This design was run with a modified .lib file in place of the original IHP SG13G2 PDK's. Gate delays, capacitances and power were changed (see the excerpt below), so these are not the results of the original IHP SG13G2. The PDK's .lef, .gds and wire RC files are unchanged.

## config.mk

```make
export PLATFORM = ihp-sg13g2
export DESIGN_NAME = idex_hazard_ctrl
export DESIGN_NICKNAME = d
export VERILOG_FILES = /design/src/rtl/idex_hazard_ctrl.sv
export SDC_FILE = /design/constraint.sdc
export NUM_CORES = 1
export LEC_CHECK = 0
export BUFFER_PORTS_ARGS = -buffer_cell sg13g2_buf_2
export CAP_MARGIN = 0
export CELL_PAD_IN_SITES_DETAIL_PLACEMENT = 2
export CELL_PAD_IN_SITES_GLOBAL_PLACEMENT = 2
export CORE_MARGIN = 20
export CORE_UTILIZATION = 34
export DETAILED_ROUTE_END_ITERATION = 7
export GPL_TIMING_DRIVEN = 0
export LIB_FILES = /design/modified/sg13g2_stdcell_typ_1p20V_25C.lib
export PLACE_DENSITY_LB_ADDON = 0.1
export SLEW_MARGIN = 15
export SYNTH_ARGS = -nofsm -noshare
export SYNTH_HDL_FRONTEND = slang
export SYNTH_SLANG_ARGS = --single-unit
```

## constraint.sdc

```tcl
create_clock -name clk -period 1.3 [get_ports clk]
set_input_delay 0.065 -clock clk [delete_from_list [all_inputs] [get_ports clk]]
set_output_delay 0.065 -clock clk [all_outputs]
set_load 0.01 [all_outputs]
```

## src/rtl/idex_hazard_ctrl.sv

```systemverilog
// idex_hazard_ctrl: sequencer for the ID/EX boundary.
// It inserts load-use bubbles, flushes on MEM redirects, and freezes the
// pipeline after fin reaches WB. All outputs are Mealy; state and counters
// are registered.
module idex_hazard_ctrl #(
  parameter int LDSTALL = 1,
  parameter int CWIDTH  = 16
) (
  input  logic              clk,
  input  logic              rst,
  input  logic [4:0]        id_rs,
  input  logic [4:0]        id_rt,
  input  logic              id_usesrt,
  input  logic              ex_memrd,
  input  logic [4:0]        ex_rt,
  input  logic              mem_redir,
  input  logic              wb_fin,
  output logic              pcwrite,
  output logic              ifidwrite,
  output logic              ifidflush,
  output logic              idexbubble,
  output logic              exmemflush,
  output logic              halted,
  output logic [CWIDTH-1:0] stallcnt,
  output logic [CWIDTH-1:0] flushcnt
);

  typedef enum logic [1:0] {RUN, STALL, HALT} state_t;

  // Bubbles still owed after the first one, which is inserted in RUN.
  localparam logic [3:0] REM_INIT = 4'(LDSTALL - 1);

  state_t      state, state_nx;
  logic [3:0]  rem, rem_nx;
  logic        hazard;
  logic        stall_inc, flush_inc;

  // Saturating increment: the counter sticks at all-ones instead of wrapping.
  function automatic logic [CWIDTH-1:0] sat_inc(input logic [CWIDTH-1:0] v);
    if (&v) return v;
    return v + {{(CWIDTH-1){1'b0}}, 1'b1};
  endfunction

  // A load in EX whose (non-r0) destination feeds a source of the ID instruction.
  assign hazard = ex_memrd && (ex_rt != 5'd0) &&
                  ((ex_rt == id_rs) || (id_usesrt && (ex_rt == id_rt)));

  // Next-state and Mealy outputs; priority fin > redirect > stall > normal.
  always_comb begin
    pcwrite    = 1'b1;
    ifidwrite  = 1'b1;
    ifidflush  = 1'b0;
    idexbubble = 1'b0;
    exmemflush = 1'b0;
    halted     = 1'b0;
    state_nx   = state;
    rem_nx     = rem;
    stall_inc  = 1'b0;
    flush_inc  = 1'b0;
    if (rst) begin
      pcwrite    = 1'b0;
      ifidwrite  = 1'b0;
      ifidflush  = 1'b1;
      idexbubble = 1'b1;
      exmemflush = 1'b1;
      state_nx   = RUN;
      rem_nx     = 4'd0;
    end else if (state == HALT) begin
      pcwrite    = 1'b0;
      ifidwrite  = 1'b0;
      idexbubble = 1'b1;
      exmemflush = 1'b1;
      halted     = 1'b1;
    end else if (wb_fin) begin
      pcwrite    = 1'b0;
      ifidwrite  = 1'b0;
      idexbubble = 1'b1;
      exmemflush = 1'b1;
      state_nx   = HALT;
      rem_nx     = 4'd0;
    end else if (mem_redir) begin
      // Redirect wins over any pending or new load-use stall.
      ifidflush  = 1'b1;
      idexbubble = 1'b1;
      exmemflush = 1'b1;
      flush_inc  = 1'b1;
      state_nx   = RUN;
      rem_nx     = 4'd0;
    end else if (state == STALL) begin
      // Hazard is not re-evaluated; just drain the remaining bubbles.
      pcwrite    = 1'b0;
      ifidwrite  = 1'b0;
      idexbubble = 1'b1;
      stall_inc  = 1'b1;
      rem_nx     = rem - 4'd1;
      if (rem == 4'd1) state_nx = RUN;
    end else if (hazard) begin
      pcwrite    = 1'b0;
      ifidwrite  = 1'b0;
      idexbubble = 1'b1;
      stall_inc  = 1'b1;
      if (LDSTALL > 1) begin
        state_nx = STALL;
        rem_nx   = REM_INIT;
      end
    end
  end

  // State, bubble down-counter and saturating event counters.
  always_ff @(posedge clk) begin
    state <= state_nx;
    rem   <= rem_nx;
    if (rst) begin
      stallcnt <= '0;
      flushcnt <= '0;
    end else begin
      if (stall_inc) stallcnt <= sat_inc(stallcnt);
      if (flush_inc) flushcnt <= sat_inc(flushcnt);
    end
  end

endmodule

```

## ihp-sg13g2_excerpts/config.mk

```make
# Some lines of ihp-sg13g2/config.mk
# The design's config.mk overrides what is set with ?=.
export DONT_USE_CELLS += \
sg13g2_lgcp_1 \
sg13g2_sighold \
sg13g2_slgcp_1 \
sg13g2_dfrbp_2
export CORE_MARGIN ?= 17.5
export PLACE_DENSITY ?= 0.65
export MIN_ROUTING_LAYER    ?= Metal2
export MAX_ROUTING_LAYER    ?= Metal5
```

## ihp-sg13g2_excerpts/tech.lef

```lef
# Some lines of ihp-sg13g2/lef/sg13g2_tech.lef
LAYER Metal2
  TYPE ROUTING ;
  DIRECTION VERTICAL ;
  PITCH 0.48 ;
  WIDTH 0.20 ;
END Metal2
LAYER Metal3
  TYPE ROUTING ;
  DIRECTION HORIZONTAL ;
  PITCH 0.42 ;
  WIDTH 0.20 ;
END Metal3
LAYER Metal4
  TYPE ROUTING ;
  DIRECTION VERTICAL ;
  PITCH 0.48 ;
  WIDTH 0.20 ;
END Metal4
LAYER Metal5
  TYPE ROUTING ;
  DIRECTION HORIZONTAL ;
  PITCH 0.42 ;
  WIDTH 0.20 ;
END Metal5
# Some lines of ihp-sg13g2/lef/sg13g2_stdcell.lef
SITE CoreSite
  CLASS CORE ;
  SIZE 0.48 BY 3.78 ;
END CoreSite
```

## ihp-sg13g2_excerpts/setRC.tcl

```tcl
# Some lines of ihp-sg13g2/setRC.tcl
# kohm/um and pF/um, for estimates until the routed wires are extracted.
set_layer_rc -layer Metal2 -resistance 2.53519E-03 -capacitance 1.69121E-04
set_layer_rc -layer Metal3 -resistance 1.54329E-03 -capacitance 1.82832E-04
set_layer_rc -layer Metal4 -resistance 6.31424E-04 -capacitance 1.66454E-04
set_layer_rc -layer Metal5 -resistance 6.84051E-04 -capacitance 8.57431E-05
set_wire_rc -signal -resistance 2.07259E-03 -capacitance 1.73072E-04
set_wire_rc -clock -resistance 2.48603E-03 -capacitance 1.44812E-04
```

## ihp-sg13g2_excerpts/modified/cells.lib

```liberty
/* modified .lib: these are not the original PDK's values */
/* An excerpt, not the whole library; the values are the modified ones that the flow read. Cells:
   for some kinds of gate, the type with the most total area after synthesis of the first run. Some
   cells of the worst setup path after synthesis of the first run are included. Delay tables are
   given for some arcs of that path, cut to the rows and columns near its slews and loads. Where
   several tables fit an arc's edges, the slowest sets its delay; tables that set no delay on this
   path are left out. The other tables are samples, cut to their first index points. Everything else
   is left out. */
/* /design/modified/sg13g2_stdcell_typ_1p20V_25C.lib (modified) */
library (sg13g2_stdcell_typ_1p20V_25C) {
  delay_model : table_lookup;
  capacitive_load_unit (1,pf);
  leakage_power_unit : "1pW";
  time_unit : "1ns";
  voltage_unit : "1V";
  nom_voltage : 1.2;
  power_lut_template (POWER_7x7ds1) {
    variable_1 : input_transition_time;
    variable_2 : total_output_net_capacitance;
  }
  lu_table_template (TIMING_DELAY_7x7ds1) {
    variable_1 : input_net_transition;
    variable_2 : total_output_net_capacitance;
  }
  power_lut_template (passive_POWER_7x1ds1) {
    variable_1 : input_transition_time;
  }
  cell (sg13g2_a21oi_1) {
    area : 9.072;
    cell_leakage_power : 152.254;
    pin (Y) {
      direction : "output";
      function : "!((A1*A2)+B1)";
      max_capacitance : 0.3;
      timing () {
        related_pin : "A1";
        timing_sense : negative_unate;
        timing_type : combinational;
        cell_rise (TIMING_DELAY_7x7ds1) {
          index_1 ("0.0186, 0.0966");
          index_2 ("0.001, 0.0234, 0.039");
          values ( \
            "0.0309607, 0.117944, 0.177366", \
            "0.0479475, 0.139367, 0.199069" \
          );
        }
      }
    }
    pin (A1) {
      direction : "input";
      capacitance : 0.00367698;
    }
    pin (A2) {
      direction : "input";
      capacitance : 0.00372038;
    }
    pin (B1) {
      direction : "input";
      capacitance : 0.00351151;
    }
  }
  cell (sg13g2_and2_1) {
    area : 9.072;
    pin (X) {
      direction : "output";
      function : "(A*B)";
      max_capacitance : 0.3;
      timing () {
        related_pin : "A";
        timing_sense : positive_unate;
        timing_type : combinational;
        cell_rise (TIMING_DELAY_7x7ds1) {
          index_1 ("0.0966, 0.174");
          index_2 ("0.001, 0.0234");
          values ( \
            "0.0827292, 0.141326", \
            "0.100473, 0.159764" \
          );
        }
      }
    }
    pin (A) {
      direction : "input";
      capacitance : 0.00254256;
    }
    pin (B) {
      direction : "input";
      capacitance : 0.00253612;
    }
  }
  cell (sg13g2_and4_1) {
    area : 14.5152;
    cell_leakage_power : 116.97;
    pin (X) {
      direction : "output";
      function : "(A*B*C*D)";
      max_capacitance : 0.3;
    }
    pin (A) {
      direction : "input";
      capacitance : 0.00236977;
    }
    pin (B) {
      direction : "input";
      capacitance : 0.00249579;
    }
    pin (C) {
      direction : "input";
      capacitance : 0.00249119;
    }
    pin (D) {
      direction : "input";
      capacitance : 0.00249915;
    }
  }
  cell (sg13g2_buf_1) {
    area : 7.2576;
    cell_leakage_power : 129.071;
    pin (X) {
      direction : "output";
      function : "A";
      max_capacitance : 0.3;
    }
    pin (A) {
      direction : "input";
      capacitance : 0.00262553;
    }
  }
  cell (sg13g2_buf_4) {
    area : 14.5152;
    pin (X) {
      direction : "output";
      function : "A";
      max_capacitance : 1.2;
      timing () {
        related_pin : "A";
        timing_sense : positive_unate;
        timing_type : combinational;
        cell_rise (TIMING_DELAY_7x7ds1) {
          index_1 ("0.0186, 0.0966");
          index_2 ("0.001, 0.0936");
          values ( \
            "0.0396831, 0.0820243", \
            "0.0630347, 0.106038" \
          );
        }
      }
    }
    pin (A) {
      direction : "input";
      capacitance : 0.00429449;
    }
  }
  cell (sg13g2_dfrbpq_1) {
    area : 48.9888;
    cell_leakage_power : 740.248;
    pin (Q) {
      direction : "output";
      function : "IQ";
      max_capacitance : 0.3;
      timing () {
        related_pin : "CLK";
        timing_sense : non_unate;
        timing_type : rising_edge;
        cell_fall (TIMING_DELAY_7x7ds1) {
          index_1 ("0.0186, 0.0966, 0.174");
          index_2 ("0.001, 0.0234, 0.039");
          values ( \
            "0.126514, 0.171477, 0.199859", \
            "0.157353, 0.202419, 0.230914", \
            "0.178085, 0.223128, 0.251592" \
          );
        }
      }
    }
    pin (CLK) {
      direction : "input";
      capacitance : 0.00340671;
      internal_power () {
        rise_power (passive_POWER_7x1ds1) {
          index_1 ("0.0186, 0.0966");
          values ( \
            "0.00673855, 0.0065029" \
          );
        }
      }
    }
    pin (D) {
      direction : "input";
      capacitance : 0.00174613;
    }
    pin (RESET_B) {
      direction : "input";
      capacitance : 0.00625659;
    }
    ff (IQ,IQN) {
      clear : "RESET_B'";
      clocked_on : "CLK";
      next_state : "D";
    }
  }
  cell (sg13g2_inv_1) {
    area : 5.4432;
    cell_leakage_power : 53.5527;
    pin (Y) {
      direction : "output";
      function : "!(A)";
      max_capacitance : 0.3;
      timing () {
        related_pin : "A";
        timing_sense : negative_unate;
        timing_type : combinational;
        cell_rise (TIMING_DELAY_7x7ds1) {
          index_1 ("0.0186, 0.0966, 0.174");
          index_2 ("0.001, 0.0234, 0.039");
          values ( \
            "0.010488, 0.0432974, 0.0653499", \
            "0.020315, 0.0649633, 0.0878944", \
            "0.0252242, 0.0821253, 0.107731" \
          );
        }
      }
    }
    pin (A) {
      direction : "input";
      capacitance : 0.00401443;
    }
  }
  cell (sg13g2_mux2_1) {
    area : 18.144;
    cell_leakage_power : 352.265;
    pin (X) {
      direction : "output";
      function : "(!S*A0)+(S*A1)";
      max_capacitance : 0.3;
      timing () {
        related_pin : "S";
        timing_sense : negative_unate;
        timing_type : combinational;
        when : "(A0 * !A1)";
        cell_fall (TIMING_DELAY_7x7ds1) {
          index_1 ("0.0186, 0.0966, 0.174");
          index_2 ("0.001, 0.0234");
          values ( \
            "0.102569, 0.151466", \
            "0.127274, 0.176118", \
            "0.143017, 0.191773" \
          );
        }
      }
      internal_power () {
        related_pin : "S";
        rise_power (POWER_7x7ds1) {
          index_1 ("0.0186, 0.0966");
          index_2 ("0.001, 0.0234, 0.039");
          values ( \
            "0.00726142, 0.0075659, 0.0075879", \
            "0.00718834, 0.00747738, 0.0075241" \
          );
        }
      }
    }
    pin (A0) {
      direction : "input";
      capacitance : 0.00297519;
    }
    pin (A1) {
      direction : "input";
      capacitance : 0.00308653;
    }
    pin (S) {
      direction : "input";
      capacitance : 0.00540383;
    }
  }
  cell (sg13g2_nand3_1) {
    area : 9.072;
    pin (Y) {
      direction : "output";
      function : "!(A*B*C)";
      max_capacitance : 0.3;
      timing () {
        related_pin : "B";
        timing_sense : negative_unate;
        timing_type : combinational;
        cell_fall (TIMING_DELAY_7x7ds1) {
          index_1 ("0.0186, 0.0966");
          index_2 ("0.001, 0.0234");
          values ( \
            "0.0346546, 0.122618", \
            "0.0515456, 0.144992" \
          );
        }
      }
    }
    pin (A) {
      direction : "input";
      capacitance : 0.00345572;
    }
    pin (B) {
      direction : "input";
      capacitance : 0.00361139;
    }
    pin (C) {
      direction : "input";
      capacitance : 0.003575;
    }
  }
  cell (sg13g2_nand4_1) {
    area : 10.8864;
    cell_leakage_power : 104.392;
    pin (Y) {
      direction : "output";
      function : "!(A*B*C*D)";
      max_capacitance : 0.3;
    }
    pin (A) {
      direction : "input";
      capacitance : 0.00344524;
    }
    pin (B) {
      direction : "input";
      capacitance : 0.00361241;
    }
    pin (C) {
      direction : "input";
      capacitance : 0.00363488;
    }
    pin (D) {
      direction : "input";
      capacitance : 0.00359921;
    }
  }
  cell (sg13g2_nor2_1) {
    area : 7.2576;
    cell_leakage_power : 87.0697;
    pin (Y) {
      direction : "output";
      function : "!(A+B)";
      max_capacitance : 0.3;
      internal_power () {
        related_pin : "B";
        rise_power (POWER_7x7ds1) {
          index_1 ("0.0186, 0.0966");
          index_2 ("0.001, 0.0234, 0.039");
          values ( \
            "0.00143851, 0.00170757, 0.00170918", \
            "0.00138479, 0.00154445, 0.00156732" \
          );
        }
      }
    }
    pin (A) {
      direction : "input";
      capacitance : 0.00395288;
    }
    pin (B) {
      direction : "input";
      capacitance : 0.00379478;
    }
  }
  cell (sg13g2_nor3_1) {
    area : 9.072;
    pin (Y) {
      direction : "output";
      function : "!(A+B+C)";
      max_capacitance : 0.3;
      timing () {
        related_pin : "C";
        timing_sense : negative_unate;
        timing_type : combinational;
        cell_rise (TIMING_DELAY_7x7ds1) {
          index_1 ("0.0966, 0.174, 0.3294");
          index_2 ("0.001, 0.0234, 0.039");
          values ( \
            "0.0615446, 0.219696, 0.325302", \
            "0.0742262, 0.243048, 0.348413", \
            "0.0919611, 0.289105, 0.397866" \
          );
        }
      }
    }
    pin (A) {
      direction : "input";
      capacitance : 0.00391427;
    }
    pin (B) {
      direction : "input";
      capacitance : 0.00392894;
    }
    pin (C) {
      direction : "input";
      capacitance : 0.00376839;
    }
  }
  cell (sg13g2_nor4_2) {
    area : 21.7728;
    pin (Y) {
      direction : "output";
      function : "!(A+B+C+D)";
      max_capacitance : 0.6;
      timing () {
        related_pin : "A";
        timing_sense : negative_unate;
        timing_type : combinational;
        cell_rise (TIMING_DELAY_7x7ds1) {
          index_1 ("0.0186, 0.0966, 0.174");
          index_2 ("0.001, 0.0468, 0.078");
          values ( \
            "0.0856271, 0.297308, 0.43928", \
            "0.105228, 0.317332, 0.459815", \
            "0.118052, 0.332374, 0.475018" \
          );
        }
      }
    }
    pin (A) {
      direction : "input";
      capacitance : 0.00748654;
    }
    pin (B) {
      direction : "input";
      capacitance : 0.00743231;
    }
    pin (C) {
      direction : "input";
      capacitance : 0.00737368;
    }
    pin (D) {
      direction : "input";
      capacitance : 0.00719416;
    }
  }
  cell (sg13g2_o21ai_1) {
    area : 9.072;
    cell_leakage_power : 165.898;
    pin (Y) {
      direction : "output";
      function : "!((A1+A2)*B1)";
      max_capacitance : 0.3;
      timing () {
        related_pin : "A1";
        timing_sense : negative_unate;
        timing_type : combinational;
        cell_rise (TIMING_DELAY_7x7ds1) {
          index_1 ("0.0186, 0.0966");
          index_2 ("0.001, 0.0234, 0.039");
          values ( \
            "0.0401049, 0.134176, 0.19859", \
            "0.057209, 0.153619, 0.218203" \
          );
        }
      }
    }
    pin (A1) {
      direction : "input";
      capacitance : 0.00451788;
    }
    pin (A2) {
      direction : "input";
      capacitance : 0.0044764;
    }
    pin (B1) {
      direction : "input";
      capacitance : 0.0043009;
    }
  }
  cell (sg13g2_or3_1) {
    area : 12.7008;
    cell_leakage_power : 109.731;
    pin (X) {
      direction : "output";
      function : "(A+B+C)";
      max_capacitance : 0.3;
      timing () {
        related_pin : "A";
        timing_sense : positive_unate;
        timing_type : combinational;
        cell_rise (TIMING_DELAY_7x7ds1) {
          index_1 ("0.0186, 0.0966");
          index_2 ("0.001, 0.0234, 0.039");
          values ( \
            "0.0367971, 0.0753523, 0.100267", \
            "0.0601019, 0.0988819, 0.123774" \
          );
        }
      }
    }
    pin (A) {
      direction : "input";
      capacitance : 0.0025164;
    }
    pin (B) {
      direction : "input";
      capacitance : 0.0024518;
    }
    pin (C) {
      direction : "input";
      capacitance : 0.00233099;
    }
  }
  cell (sg13g2_tiehi) {
    area : 7.2576;
    cell_leakage_power : 93.4864;
    pin (L_HI) {
      direction : "output";
      function : "1";
    }
  }
  cell (sg13g2_xor2_1) {
    area : 14.5152;
    cell_leakage_power : 280.922;
    pin (X) {
      direction : "output";
      function : "(A^B)";
      max_capacitance : 0.3;
      timing () {
        related_pin : "A";
        timing_sense : non_unate;
        timing_type : combinational;
        cell_rise (TIMING_DELAY_7x7ds1) {
          index_1 ("0.0186, 0.0966, 0.174");
          index_2 ("0.001, 0.0234");
          values ( \
            "0.0446319, 0.144907", \
            "0.0663781, 0.170063", \
            "0.079686, 0.191239" \
          );
        }
      }
    }
    pin (A) {
      direction : "input";
      capacitance : 0.00608999;
    }
    pin (B) {
      direction : "input";
      capacitance : 0.00544375;
    }
  }
}
```

Results with the modified .lib:
Use of the excerpt's cells after synthesis of the first run
Instances and area
  dfrbpq_1: count 33, total area 1616.6 um^2
  nor2_1: count 26, total area 188.7 um^2
  mux2_1: count 9, total area 163.3 um^2
  xor2_1: count 11, total area 159.7 um^2
  nand4_1: count 12, total area 130.6 um^2
  a21oi_1: count 14, total area 127.0 um^2
  or3_1: count 9, total area 114.3 um^2
  nor3_1: count 12, total area 108.9 um^2
  and4_1: count 7, total area 101.6 um^2
  o21ai_1: count 11, total area 99.8 um^2
  nand3_1: count 8, total area 72.6 um^2
  inv_1: count 13, total area 70.8 um^2
  buf_1: count 8, total area 58.1 um^2
  and2_1: count 6, total area 54.4 um^2
  nor4_2: count 2, total area 43.5 um^2
  buf_4: count 1, total area 14.5 um^2
  tiehi: count 1, total area 7.3 um^2
  types not in the excerpt (14): count 48, total area 522.5 um^2
  total: count 231, total area 3654.2 um^2

Slew, load and delay along the worst setup path after synthesis of the first run
Ideal clock, no wire load.
Start of the path
  path kind: register to register
  clock arrival at the launching flip-flop: 0.0000 ns
Arcs
  dfrbpq_1: timing arc CLK to Q, edge in and out rise to fall, slew at the input 0.0000 ns, load 0.0220 pF, arc delay 0.1614 ns, output arrival 0.1614 ns
  nor4_2: timing arc A to Y, edge in and out fall to rise, slew at the input 0.0614 ns, load 0.0183 pF, arc delay 0.1763 ns, output arrival 0.3377 ns
  and2_1: timing arc A to X, edge in and out rise to rise, slew at the input 0.1637 ns, load 0.0045 pF, arc delay 0.1073 ns, output arrival 0.4450 ns
  buf_4: timing arc A to X, edge in and out rise to rise, slew at the input 0.0311 ns, load 0.0263 pF, arc delay 0.0550 ns, output arrival 0.5000 ns
  nand3_1: timing arc B to Y, edge in and out rise to fall, slew at the input 0.0244 ns, load 0.0208 pF, arc delay 0.1138 ns, output arrival 0.6139 ns
  nor3_1: timing arc C to Y, edge in and out fall to rise, slew at the input 0.1262 ns, load 0.0054 pF, arc delay 0.0986 ns, output arrival 0.7125 ns
  mux2_1: timing arc S to X, edge in and out rise to fall, slew at the input 0.0937 ns, load 0.0018 pF, arc delay 0.1280 ns, output arrival 0.8405 ns
End of the path
  data arrival time: 0.8405 ns
  data required time: 1.2024 ns
  setup slack: 0.3619 ns

Results with the modified .lib:
==> results of run 1 <==
## cells by family after synthesis
logic type      count (synthesis)
compound gates                 31
xor+xnor                       17
buf+inv                        23
flops                          33
mux                             9
other cells                     1
simple gates                  117
## registers in the layout (all words and copies together), names as in the netlist
register  flops
flushcnt     16
stallcnt     16
state         1
## power by group through the flow
stage	Clock, mW	Sequential, mW	Combinational (mW)
after detailed placement	0	0.853	0.119
after global routing	0.561	0.847	0.133
after CTS	0.517	0.847	0.119
after floorplan	0	0.853	0.0652
after global placement	0	0.853	0.111
final	0.491	0.847	0.118
## worst min-delay path, stage by stage
cell and delay [ns]:
buf_8 0.03, nor2_1 0.02, mux2_1 0.08
## worst max-delay path by stage
stage,slack (ns),startpoint,cells past startpoint,to
final,0.20,state[1],6,stallcnt[11]
after detailed placement,0.20,state[1],6,stallcnt[5]
after global routing,0.11,state[1],6,stallcnt[11]
after CTS,0.19,state[1],6,stallcnt[11]
after global placement,0.23,state[1],6,stallcnt[5]
after floorplan,0.36,state[1],6,stallcnt[5]
## layout by cell type, fill, tap and decap left out, types with 2 or more instances in the layout
cell type and instances:
a21o_1 3, nand3_1 8, buf_4 10, or2_1 2
dfrbpq_1 33, nor4_1 7, a21oi_1 14, nor2_1 26
buf_1 15, nor3_2 2, nand2_1 11, xnor2_1 6
nor2b_1 8, nand4_1 12, inv_1 20, mux2_1 9
tiehi 33, nor4_2 2, buf_2 57, and2_1 6
xor2_1 11, and4_1 7, nand2b_1 3, or3_1 9
o21ai_1 11, nor3_1 12
## metrics by stage
step / cell area (sq um) / hold WS (ns)
after CTS: 4620 / 0.0969
after floorplan: 3890 / 0.170
after detailed placement: 4450 / 0.233
final: 4620 / 0.0993
after global routing: 4620 / 0.0909
after global placement: 4400 / 0.232
## layer usage
| layer | track usage [%] | up-vias |
|---|---|---|
| Metal1 | - | 1029 |
| Metal2 | 15.6 | 804 |
| Metal3 | 10.0 | 13 |
| Metal4 | 0 | 0 |
| Metal5 | 0 | - |
## cell type report
cell class,instances,share of cell area (%)
Multi-Input combinational cell,174,40.3
Sequential cell,33,35.0
Timing Repair Buffer,64,12.3
Clock buffer,9,2.83
Buffer,10,2.08
Tie cell,33,5.18
Clock inverter,7,0.824
Inverter,13,1.53
==> impl_metrics.xml, run 1 <==
<?xml version="1.0" encoding="UTF-8"?>
<metrics>
  <group name="critical_path">
    <metric name="end_of_the_worst_register_to_register_path" unit="">stallcnt[11]</metric>
    <metric name="worst_ep_arrival_time" unit="ns">1.12</metric>
    <metric name="critical_path_class" unit="">register to register</metric>
    <metric name="setup.reg_to_reg.worst_slack" unit="ns">0.20</metric>
    <metric name="slowest_stage_delay_cp" unit="ns">0.24</metric>
    <metric name="cpMaxStageDelayCell" unit="">nor4_2</metric>
    <metric name="worst-r2r-cell-count" unit="">6</metric>
    <metric name="required" unit="ns">1.33</metric>
    <metric name="crit_path_end_kind" unit="">register</metric>
    <metric name="regToRegStartpoint" unit="">state[1]</metric>
    <metric name="family_with_the_most_delay_on_the_worst_path" unit="">simple AND/OR/NAND/NOR gates</metric>
    <metric name="cell_by_cell_trace_of_the_critical_path" unit="">nor4_2, and2_1, buf_4, nand3_1, nor4_1, mux2_1</metric>
    <metric name="critPathLaunchType" unit="">register</metric>
    <metric name="worst-path-max-fanout" unit="">7</metric>
    <metric name="buffers_plus_inverters_on_the_worst_setup_path" unit="">1</metric>
  </group>
  <group name="routing">
    <metric name="metal4RoutedLength" unit="um">65</metric>
    <metric name="route.layer.metal2.wl" unit="um">4970</metric>
    <metric name="ant_nets" unit="">0</metric>
    <metric name="dr_iter_0_viols" unit="">94</metric>
    <metric name="vias_per_cell" unit="">5.38</metric>
    <metric name="maxUsedRoutingLayer" unit="">Metal4</metric>
    <metric name="totalWireLength" unit="um">9020</metric>
    <metric name="metal3_wirelength" unit="um">3990</metric>
    <metric name="drt_pre_antenna_iters" unit="">4</metric>
    <metric name="vias_after_detailed_routing" unit="">1846</metric>
    <metric name="wl_per_instance" unit="um">26.3</metric>
    <metric name="drc" unit="">0</metric>
  </group>
  <group name="place">
    <metric name="hpwl_dp" unit="um">7330</metric>
    <metric name="globalplace.congestion" unit="">0.537</metric>
    <metric name="preCtsSetupSlack" unit="ns">0.202</metric>
    <metric name="io_buffer_count" unit="">57</metric>
    <metric name="dp.cells" unit="">327</metric>
  </group>
  <group name="power">
    <metric name="power.density_cell_area" unit="nW/um^2">315</metric>
    <metric name="power.share.combinational" unit="%">8.1</metric>
    <metric name="power.share.switching" unit="%">26.8</metric>
    <metric name="internal_power" unit="mW">1.07</metric>
    <metric name="vdd_drop_max" unit="mV">2.78</metric>
    <metric name="net_sw_power" unit="mW">0.390</metric>
    <metric name="leakage" unit="nW">548</metric>
    <metric name="design_power_total" unit="mW">1.46</metric>
    <metric name="clkPwrFrac" unit="%">33.7</metric>
    <metric name="sequentialPowerShare" unit="%">58.2</metric>
  </group>
  <group name="synthesis">
    <metric name="synth_seq_cells" unit="">33</metric>
    <metric name="synthTopCellsByCount" unit="">dfrbpq_1, nor2_1, a21oi_1, inv_1</metric>
    <metric name="yosys.area.top_type_share" unit="%">44.2</metric>
    <metric name="synth_top_area_cell" unit="">dfrbpq_1</metric>
    <metric name="synth_warnings" unit="">1</metric>
    <metric name="synthTopCellsByArea" unit="">dfrbpq_1, nor2_1, mux2_1</metric>
    <metric name="xor_xnor_cell_area_share_of_the_yosys_netlist" unit="%">6.75</metric>
    <metric name="synth_compound_gate_area_share" unit="%">8.34</metric>
    <metric name="synthFlopType" unit="">dfrbpq_1</metric>
    <metric name="syn_area" unit="sq um">3650</metric>
    <metric name="synthesis.area_per_instance" unit="sq um">15.8</metric>
    <metric name="syn-instance-count" unit="">231</metric>
    <metric name="muxShareOfSynthArea" unit="%">4.47</metric>
    <metric name="synth_simple_gate_area_share" unit="%">31.4</metric>
    <metric name="combinational_family_with_the_most_area_after_synthesis" unit="">simple AND/OR/NAND/NOR gates</metric>
    <metric name="yosys.cell_count.top_type" unit="">dfrbpq_1</metric>
    <metric name="netlist-cell-type-count" unit="">31</metric>
    <metric name="synth.yosys.seq_area_share" unit="%">44.2</metric>
  </group>
  <group name="sta">
    <metric name="finalSetupViolations" unit="">0</metric>
    <metric name="worstMarginPinSlew" unit="ns">0.231</metric>
    <metric name="finalHoldViolations" unit="">0</metric>
    <metric name="count_of_final_max_slew_check_failures" unit="">0</metric>
    <metric name="pins_over_their_fanout_limit" unit="">0</metric>
    <metric name="fmax" unit="GHz">0.911</metric>
    <metric name="setup_ws_post_layout" unit="ns">0.203</metric>
    <metric name="finalClockSkew" unit="ns">0.00340</metric>
    <metric name="setup_tns" unit="ns">0</metric>
    <metric name="finalCriticalPeriod" unit="ns">1.10</metric>
    <metric name="slew_headroom" unit="%">90.8</metric>
    <metric name="grt_setup_unrepaired" unit="">no</metric>
    <metric name="min_period_over_period" unit="%">84.4</metric>
  </group>
  <group name="hold_path">
    <metric name="worst_hold_path_type" unit="">primary input to register</metric>
    <metric name="whs_endpoint" unit="">flushcnt[10]</metric>
    <metric name="hold_path.startpoint" unit="">rst</metric>
    <metric name="min_path_cells" unit="">3</metric>
  </group>
  <group name="global_route">
    <metric name="maximum_number_of_pins_on_one_net_before_global_route_repair" unit="">9</metric>
    <metric name="via_count_of_the_first_global_routing_pass" unit="">2057</metric>
    <metric name="antenna_violations_before_repair" unit="">0</metric>
    <metric name="grt_pass1_wl" unit="um">14000</metric>
    <metric name="grt_usage" unit="%">6.25</metric>
    <metric name="grt.overflow.total" unit="">0</metric>
  </group>
  <group name="cts">
    <metric name="htreeDepth" unit="">3</metric>
    <metric name="clock_tree_from_tritoncts" unit="">built</metric>
    <metric name="clock_tree.buffer_depth" unit="">2</metric>
    <metric name="clock_edge_transition_at_the_registers_on_the_reported_setup_and_hold_paths" unit="ns">0.03</metric>
    <metric name="clock_sinks" unit="">33</metric>
    <metric name="holdBufCountCts" unit="">0</metric>
    <metric name="cts_buffers" unit="">9</metric>
    <metric name="cts_setup_buffers" unit="">0</metric>
    <metric name="clkLatencyLatePin" unit="ns">0.12</metric>
    <metric name="cts_root_buffer" unit="">buf_4</metric>
    <metric name="post_cts_resized" unit="">0</metric>
  </group>
  <group name="layout">
    <metric name="layout.core_utilization" unit="%">45.6</metric>
    <metric name="final_cell_count_no_fill" unit="">343</metric>
    <metric name="fraction_of_layout_cells_with_a_size_suffix_above_1" unit="%">21.3</metric>
    <metric name="filler_cell_count" unit="">690</metric>
    <metric name="layout.area.seq" unit="sq um">1620</metric>
    <metric name="num-nets-final" unit="">359</metric>
    <metric name="area.growth.synth_to_final" unit="%">26.5</metric>
    <metric name="multi_input_comb_area" unit="sq um">1860</metric>
    <metric name="antenna_cells" unit="">0</metric>
  </group>
  <group name="die">
    <metric name="io-pin-count" unit="">59</metric>
    <metric name="fp.coreArea" unit="sq um">10100</metric>
    <metric name="std_cell_rows" unit="">26</metric>
    <metric name="die_y_extent" unit="um">144</metric>
    <metric name="initial_utilization" unit="%">36.0</metric>
    <metric name="floorplan.die.width" unit="um">144</metric>
    <metric name="well_taps" unit="">0</metric>
    <metric name="fp.dieArea" unit="sq um">20600</metric>
  </group>
  <group name="run">
    <metric name="max-cap-violations" unit="">0</metric>
  </group>
  <group name="status">
    <metric name="run_status" unit="">complete, no violations</metric>
  </group>
</metrics>
Note: power is estimated with default switching activity, not from simulation.
==> inputs of run 2 (changes only) <==
==> constraint.sdc (replaced) <==
create_clock -name clk -period 1.11 [get_ports clk]
set_input_delay 0.0555 -clock clk [delete_from_list [all_inputs] [get_ports clk]]
set_output_delay 0.0555 -clock clk [all_outputs]
set_load 0.01 [all_outputs]
Results with the modified .lib:
==> run 2 against run 1 <==
Sequential share of layout area decreased by 0.23 points. Fmax is 8.9% higher. Critical path depth shrank 1. Sequential power is 17% higher. Core utilization increased by 0.30 points. Cell count up 1.2%.
==> impl_metrics.xml, run 2 (same netlist as run 1, synthesis figures left out) <==
<?xml version="1.0" encoding="UTF-8"?>
<metrics>
  <group name="sta">
    <metric name="count_of_final_max_slew_check_failures" unit="">0</metric>
    <metric name="finalCriticalPeriod" unit="ns">1.01</metric>
    <metric name="slew_headroom" unit="%">91.6</metric>
    <metric name="setup_tns" unit="ns">0</metric>
    <metric name="fmax" unit="GHz">0.993</metric>
    <metric name="finalSetupViolations" unit="">0</metric>
    <metric name="worstMarginPinSlew" unit="ns">0.210</metric>
    <metric name="fin_hold_ws" unit="ns">0.0890</metric>
    <metric name="pins_over_their_fanout_limit" unit="">0</metric>
    <metric name="min_period_over_period" unit="%">90.8</metric>
    <metric name="finalHoldViolations" unit="">0</metric>
    <metric name="grt_setup_unrepaired" unit="">no</metric>
    <metric name="setup_ws_post_layout" unit="ns">0.103</metric>
    <metric name="finalClockSkew" unit="ns">0.00320</metric>
  </group>
  <group name="global_route">
    <metric name="maximum_number_of_pins_on_one_net_before_global_route_repair" unit="">9</metric>
    <metric name="grt_usage" unit="%">6.25</metric>
    <metric name="grt.overflow.total" unit="">0</metric>
    <metric name="via_count_of_the_first_global_routing_pass" unit="">2057</metric>
    <metric name="grt_pass1_wl" unit="um">14000</metric>
    <metric name="antenna_violations_before_repair" unit="">0</metric>
  </group>
  <group name="cts">
    <metric name="holdBufCountCts" unit="">0</metric>
    <metric name="cts_root_buffer" unit="">buf_4</metric>
    <metric name="clock_edge_transition_at_the_registers_on_the_reported_setup_and_hold_paths" unit="ns">0.03</metric>
    <metric name="post_cts_resized" unit="">0</metric>
    <metric name="clock_tree_from_tritoncts" unit="">built</metric>
    <metric name="clock_tree.buffer_depth" unit="">2</metric>
    <metric name="htreeDepth" unit="">3</metric>
    <metric name="clock_sinks" unit="">33</metric>
    <metric name="clkLatencyLatePin" unit="ns">0.12</metric>
    <metric name="cts_setup_buffers" unit="">0</metric>
    <metric name="cts_buffers" unit="">9</metric>
  </group>
  <group name="die">
    <metric name="die_y_extent" unit="um">144</metric>
    <metric name="fp.coreArea" unit="sq um">10100</metric>
    <metric name="std_cell_rows" unit="">26</metric>
    <metric name="floorplan.die.width" unit="um">144</metric>
    <metric name="fp.dieArea" unit="sq um">20600</metric>
    <metric name="well_taps" unit="">0</metric>
    <metric name="io-pin-count" unit="">59</metric>
    <metric name="initial_utilization" unit="%">36.0</metric>
  </group>
  <group name="layout">
    <metric name="area.growth.synth_to_final" unit="%">27.4</metric>
    <metric name="reg.largest.list" unit="">flushcnt (16), stallcnt (16), state (1)</metric>
    <metric name="antenna_cells" unit="">0</metric>
    <metric name="num-nets-final" unit="">363</metric>
    <metric name="multi_input_comb_area" unit="sq um">1860</metric>
    <metric name="fraction_of_layout_cells_with_a_size_suffix_above_1" unit="%">21.3</metric>
    <metric name="final_cell_count_no_fill" unit="">347</metric>
    <metric name="filler_cell_count" unit="">689</metric>
    <metric name="mostFrequentLayoutCell" unit="">buf_2</metric>
    <metric name="layout.area.seq" unit="sq um">1620</metric>
    <metric name="layout_common_cells" unit="">buf_2, dfrbpq_1, tiehi, nor2_1, inv_1</metric>
  </group>
  <group name="power">
    <metric name="net_sw_power" unit="mW">0.460</metric>
    <metric name="vdd_drop_max" unit="mV">3.42</metric>
    <metric name="power.share.combinational" unit="%">8.2</metric>
    <metric name="power.share.switching" unit="%">26.9</metric>
    <metric name="power.density_cell_area" unit="nW/um^2">367</metric>
    <metric name="leakage" unit="nW">545</metric>
    <metric name="internal_power" unit="mW">1.25</metric>
    <metric name="clkPwrFrac" unit="%">33.7</metric>
    <metric name="sequentialPowerShare" unit="%">58.1</metric>
  </group>
  <group name="place">
    <metric name="globalplace.congestion" unit="">0.537</metric>
    <metric name="hpwl_dp" unit="um">7330</metric>
    <metric name="io_buffer_count" unit="">57</metric>
    <metric name="preCtsSetupSlack" unit="ns">0.0119</metric>
    <metric name="dp.cells" unit="">327</metric>
  </group>
  <group name="hold_path">
    <metric name="worst_hold_path_type" unit="">primary input to register</metric>
  </group>
  <group name="critical_path">
    <metric name="worst-path-max-fanout" unit="">6</metric>
    <metric name="critical_path_class" unit="">register to register</metric>
    <metric name="worst_ep_arrival_time" unit="ns">1.04</metric>
    <metric name="critPathLaunchType" unit="">register</metric>
    <metric name="crit_path_end_kind" unit="">register</metric>
    <metric name="required" unit="ns">1.14</metric>
  </group>
  <group name="routing">
    <metric name="vias_after_detailed_routing" unit="">1865</metric>
    <metric name="dr_iter_0_viols" unit="">99</metric>
    <metric name="vias_per_cell" unit="">5.37</metric>
    <metric name="ant_nets" unit="">0</metric>
    <metric name="drc" unit="">0</metric>
    <metric name="wl_per_instance" unit="um">26.1</metric>
    <metric name="totalWireLength" unit="um">9060</metric>
    <metric name="drt_pre_antenna_iters" unit="">6</metric>
  </group>
  <group name="status">
    <metric name="run_status" unit="">complete, no violations</metric>
  </group>
  <group name="run">
    <metric name="max-cap-violations" unit="">0</metric>
  </group>
</metrics>
run 2: cell count changes in the layout (fill, tap and decap cells not counted), sizes merged:
cell  change
buf       +4
run 2: final timing paths:
path	start	to	slack, ns	depth (start not counted)
setup / recovery	flushcnt[2]	flushcnt[14]	0.10	5
hold / removal	rst	flushcnt[10]	0.09	3
setup reg to reg	flushcnt[2]	flushcnt[14]	0.10	5
hold reg to reg	flushcnt[15]	flushcnt[15]	0.25	2
run 2: power by group through the flow:
stage                     clock, mW  combinational (mW)  sequential (mW)
after global routing          0.657               0.159            0.992
after detailed placement          0               0.139            0.999
after global placement            0               0.130            0.999
final                         0.576               0.141            0.992
after CTS                     0.605               0.140            0.992
after floorplan                   0              0.0763            0.999
run 2: per-stage QoR:
stage                     total power [mW]  util [%]  instance area, sq um
after floorplan                       1.07         -                  3890
after global placement                1.13      43.4                  4400
after detailed placement              1.14      43.9                  4450
after CTS                             1.74      45.6                  4620
after global routing                  1.81      45.9                  4650
final                                 1.71      45.9                  4650
run 2: area by class of cell:
cell class / count / share of cell area [%]
multi-input combinational: 174 / 40.0
sequential: 33 / 34.7
timing repair buffer: 68 / 12.9
tie: 33 / 5.15
clock buffer: 9 / 2.81
buffer: 10 / 2.07
inverter: 13 / 1.52
clock inverter: 7 / 0.819
run 2: layer usage:
metal	global-route usage, %	wire length [um]	vias up
Metal5	0	0	-
Metal4	0	44	0
Metal3	10.0	3970	12
Metal2	15.6	5050	818
Metal1	-	-	1035
run 2: worst max-delay path, cell delays in order, from the launching register on:
cell,delay (ns)
dfrbpq_1,0.20
nand4_1,0.16
nor3_2,0.15
and4_1,0.22
and4_1,0.16
nor3_1,0.03
==> inputs of run 3 (changes only) <==
==> constraint.sdc (replaced) <==
create_clock -name clk -period 1.11 [get_ports clk]
set_input_delay 0.1665 -clock clk [delete_from_list [all_inputs] [get_ports clk]]
set_output_delay 0.1665 -clock clk [all_outputs]
set_load 0.01 [all_outputs]
Results with the modified .lib:
==> run 3 against run 2 <==
Clock-buffer cell count unchanged. Worst hold slack improved by 0.11 ns. Register-to-register slack about the same. Cell area increased by 0.47%. Global-route usage about the same. Worst setup slack got worse by 0.031 ns. Combinational power about the same. Sequential share of layout area decreased by 0.16 points. Non-clock buffer count unchanged. Flip-flop and latch count unchanged. Critical path type is now primary input to output pin. Largest cell class unchanged.
==> impl_metrics.xml, run 3 (same netlist as run 1, synthesis figures left out) <==
<?xml version="1.0" encoding="UTF-8"?>
<metrics>
  <group name="status">
    <metric name="run_status" unit="">complete, no violations</metric>
  </group>
  <group name="power">
    <metric name="net_sw_power" unit="mW">0.463</metric>
    <metric name="power.share.combinational" unit="%">8.4</metric>
    <metric name="leakage" unit="nW">544</metric>
    <metric name="clkPwrFrac" unit="%">33.7</metric>
    <metric name="power.share.switching" unit="%">27.0</metric>
    <metric name="sequentialPowerShare" unit="%">57.9</metric>
    <metric name="power.density_cell_area" unit="nW/um^2">366</metric>
    <metric name="internal_power" unit="mW">1.25</metric>
    <metric name="vdd_drop_max" unit="mV">3.35</metric>
  </group>
  <group name="cts">
    <metric name="clock_tree.buffer_depth" unit="">2</metric>
    <metric name="clock_sinks" unit="">33</metric>
    <metric name="clock_tree_from_tritoncts" unit="">built</metric>
    <metric name="htreeDepth" unit="">3</metric>
    <metric name="clkLatencyLatePin" unit="ns">0.12</metric>
    <metric name="cts_buffers" unit="">9</metric>
    <metric name="cts_root_buffer" unit="">buf_4</metric>
    <metric name="clock_edge_transition_at_the_registers_on_the_reported_setup_and_hold_paths" unit="ns">0.03</metric>
  </group>
  <group name="die">
    <metric name="die_y_extent" unit="um">144</metric>
    <metric name="initial_utilization" unit="%">36.0</metric>
    <metric name="std_cell_rows" unit="">26</metric>
    <metric name="fp.coreArea" unit="sq um">10100</metric>
    <metric name="fp.dieArea" unit="sq um">20600</metric>
    <metric name="well_taps" unit="">0</metric>
    <metric name="floorplan.die.width" unit="um">144</metric>
    <metric name="io-pin-count" unit="">59</metric>
  </group>
  <group name="critical_path">
    <metric name="worst_ep_arrival_time" unit="ns">0.87</metric>
    <metric name="cpMaxStageDelayCell" unit="">nor4_2</metric>
    <metric name="critical_path_class" unit="">primary input to output pin</metric>
    <metric name="required" unit="ns">0.94</metric>
    <metric name="critPathLaunchType" unit="">primary input</metric>
    <metric name="family_with_the_most_delay_on_the_worst_path" unit="">buffers and inverters</metric>
    <metric name="slowest_stage_delay_cp" unit="ns">0.11</metric>
    <metric name="worst-path-max-fanout" unit="">8</metric>
    <metric name="critPathMostFrequentCell" unit="">buf_2</metric>
    <metric name="buffers_plus_inverters_on_the_worst_setup_path" unit="">6</metric>
    <metric name="crit_path_end_kind" unit="">output pin</metric>
    <metric name="cell_by_cell_trace_of_the_critical_path" unit="">buf_2, xor2_1, nor4_2, a22oi_1, buf_2, buf_1, buf_2, nor3_2, nor2b_1, buf_1, buf_2</metric>
  </group>
  <group name="layout">
    <metric name="final_cell_count_no_fill" unit="">347</metric>
    <metric name="antenna_cells" unit="">0</metric>
    <metric name="fraction_of_layout_cells_with_a_size_suffix_above_1" unit="%">22.5</metric>
    <metric name="filler_cell_count" unit="">687</metric>
    <metric name="mostFrequentLayoutCell" unit="">buf_2</metric>
    <metric name="num-nets-final" unit="">363</metric>
    <metric name="area.growth.synth_to_final" unit="%">28.0</metric>
    <metric name="layout.area.seq" unit="sq um">1620</metric>
    <metric name="multi_input_comb_area" unit="sq um">1880</metric>
    <metric name="reg.largest.list" unit="">flushcnt (16), stallcnt (16), state (1)</metric>
    <metric name="layout_common_cells" unit="">buf_2, dfrbpq_1, tiehi, nor2_1, inv_1</metric>
  </group>
  <group name="run">
    <metric name="max-cap-violations" unit="">0</metric>
  </group>
  <group name="sta">
    <metric name="worstMarginPinSlew" unit="ns">0.208</metric>
    <metric name="finalHoldViolations" unit="">0</metric>
    <metric name="fmax" unit="GHz">0.963</metric>
    <metric name="setup_ws_post_layout" unit="ns">0.0716</metric>
    <metric name="fin_hold_ws" unit="ns">0.200</metric>
    <metric name="slew_headroom" unit="%">91.7</metric>
    <metric name="pins_over_their_fanout_limit" unit="">0</metric>
    <metric name="count_of_final_max_slew_check_failures" unit="">0</metric>
    <metric name="grt_setup_unrepaired" unit="">no</metric>
    <metric name="finalCriticalPeriod" unit="ns">1.04</metric>
    <metric name="finalClockSkew" unit="ns">0.00267</metric>
    <metric name="min_period_over_period" unit="%">93.6</metric>
    <metric name="finalSetupViolations" unit="">0</metric>
  </group>
  <group name="global_route">
    <metric name="via_count_of_the_first_global_routing_pass" unit="">2060</metric>
    <metric name="grt_pass1_wl" unit="um">14000</metric>
    <metric name="grt.overflow.total" unit="">0</metric>
    <metric name="maximum_number_of_pins_on_one_net_before_global_route_repair" unit="">9</metric>
    <metric name="antenna_violations_before_repair" unit="">0</metric>
    <metric name="grt_usage" unit="%">6.25</metric>
  </group>
  <group name="routing">
    <metric name="vias_per_cell" unit="">5.42</metric>
    <metric name="metal4RoutedLength" unit="um">34</metric>
    <metric name="drc" unit="">0</metric>
    <metric name="drt_pre_antenna_iters" unit="">7</metric>
    <metric name="wl_per_instance" unit="um">26.2</metric>
    <metric name="totalWireLength" unit="um">9090</metric>
    <metric name="vias_after_detailed_routing" unit="">1880</metric>
    <metric name="dr_iter_0_viols" unit="">89</metric>
    <metric name="ant_nets" unit="">0</metric>
    <metric name="route.layer.metal2.wl" unit="um">5020</metric>
    <metric name="metal3_wirelength" unit="um">4030</metric>
  </group>
  <group name="place">
    <metric name="hpwl_dp" unit="um">7330</metric>
    <metric name="io_buffer_count" unit="">57</metric>
    <metric name="globalplace.congestion" unit="">0.537</metric>
    <metric name="dp.cells" unit="">327</metric>
    <metric name="preCtsSetupSlack" unit="ns">-0.0800</metric>
  </group>
  <group name="hold_path">
    <metric name="worst_hold_path_type" unit="">primary input to register</metric>
  </group>
</metrics>
==> run 3: cell types whose count changed in the layout (fill, tap and decap cells not counted) <==
cell | previous run | this run
buf_2 | 58 | 60
buf_1 | 18 | 16
nor4_1 | 7 | 6
nor3_2 | 2 | 3
nor4_2 | 2 | 3
nor3_1 | 12 | 11
==> run 3: repair_timing <==
item,in CTS,in global routing
setup endpoints to repair,2,7
hold buffers,0,0
resized for setup,2,2
setup buffers,0,4
pin swaps,0,1
==> run 3: cell type report <==
| class | instances | area share [%] |
|---|---|---|
| Multi-Input combinational cell | 174 | 40.2 |
| Sequential cell | 33 | 34.6 |
| Timing Repair Buffer | 68 | 12.8 |
| Tie cell | 33 | 5.12 |
| Clock buffer | 9 | 2.79 |
| Buffer | 10 | 2.10 |
| Inverter | 13 | 1.51 |
| Clock inverter | 7 | 0.815 |
==> run 3: path summary, 6_finish.rpt <==
| path | start | to | slack (ns) | cells after the start |
|---|---|---|---|---|
| setup / recovery | ex_rt[3] | pcwrite | 0.07 | 11 |
| hold / removal | rst | flushcnt[10] | 0.20 | 3 |
| setup reg to reg | flushcnt[2] | flushcnt[14] | 0.10 | 5 |
| hold reg to reg | flushcnt[15] | flushcnt[15] | 0.25 | 2 |
==> run 3: power by group through the flow <==
| stage | Sequential (mW) | Combinational, mW | Clock (mW) |
|---|---|---|---|
| after floorplan | 0.999 | 0.0763 | 0 |
| after global placement | 0.999 | 0.130 | 0 |
| after detailed placement | 0.999 | 0.139 | 0 |
| after CTS | 0.992 | 0.140 | 0.605 |
| after global routing | 0.992 | 0.163 | 0.657 |
| final | 0.992 | 0.144 | 0.577 |
==> run 3: metal layers <==
| metal | vias to the layer above | track usage (%) | part of all wire, % |
|---|---|---|---|
| Metal1 | 1036 | - | - |
| Metal2 | 834 | 15.6 | 55 |
| Metal3 | 10 | 10.1 | 44 |
| Metal4 | 0 | 0 | 0.37 |
| Metal5 | - | 0 | 0 |
==> run 3: per-stage QoR <==
stage	TNS (ns)	util (%)	power, mW	area [sq um]
floorplan	0	-	1.07	3890
global placement	-0.000952	43.4	1.13	4400
detailed placement	-0.378	43.9	1.14	4450
CTS	0	45.6	1.74	4630
global route	0	46.1	1.81	4680
finish	0	46.1	1.71	4680
==> run 3: worst min-delay path: stages <==
cell	delay, ns
buf_8	0.03
nor2_1	0.02
mux2_1	0.08
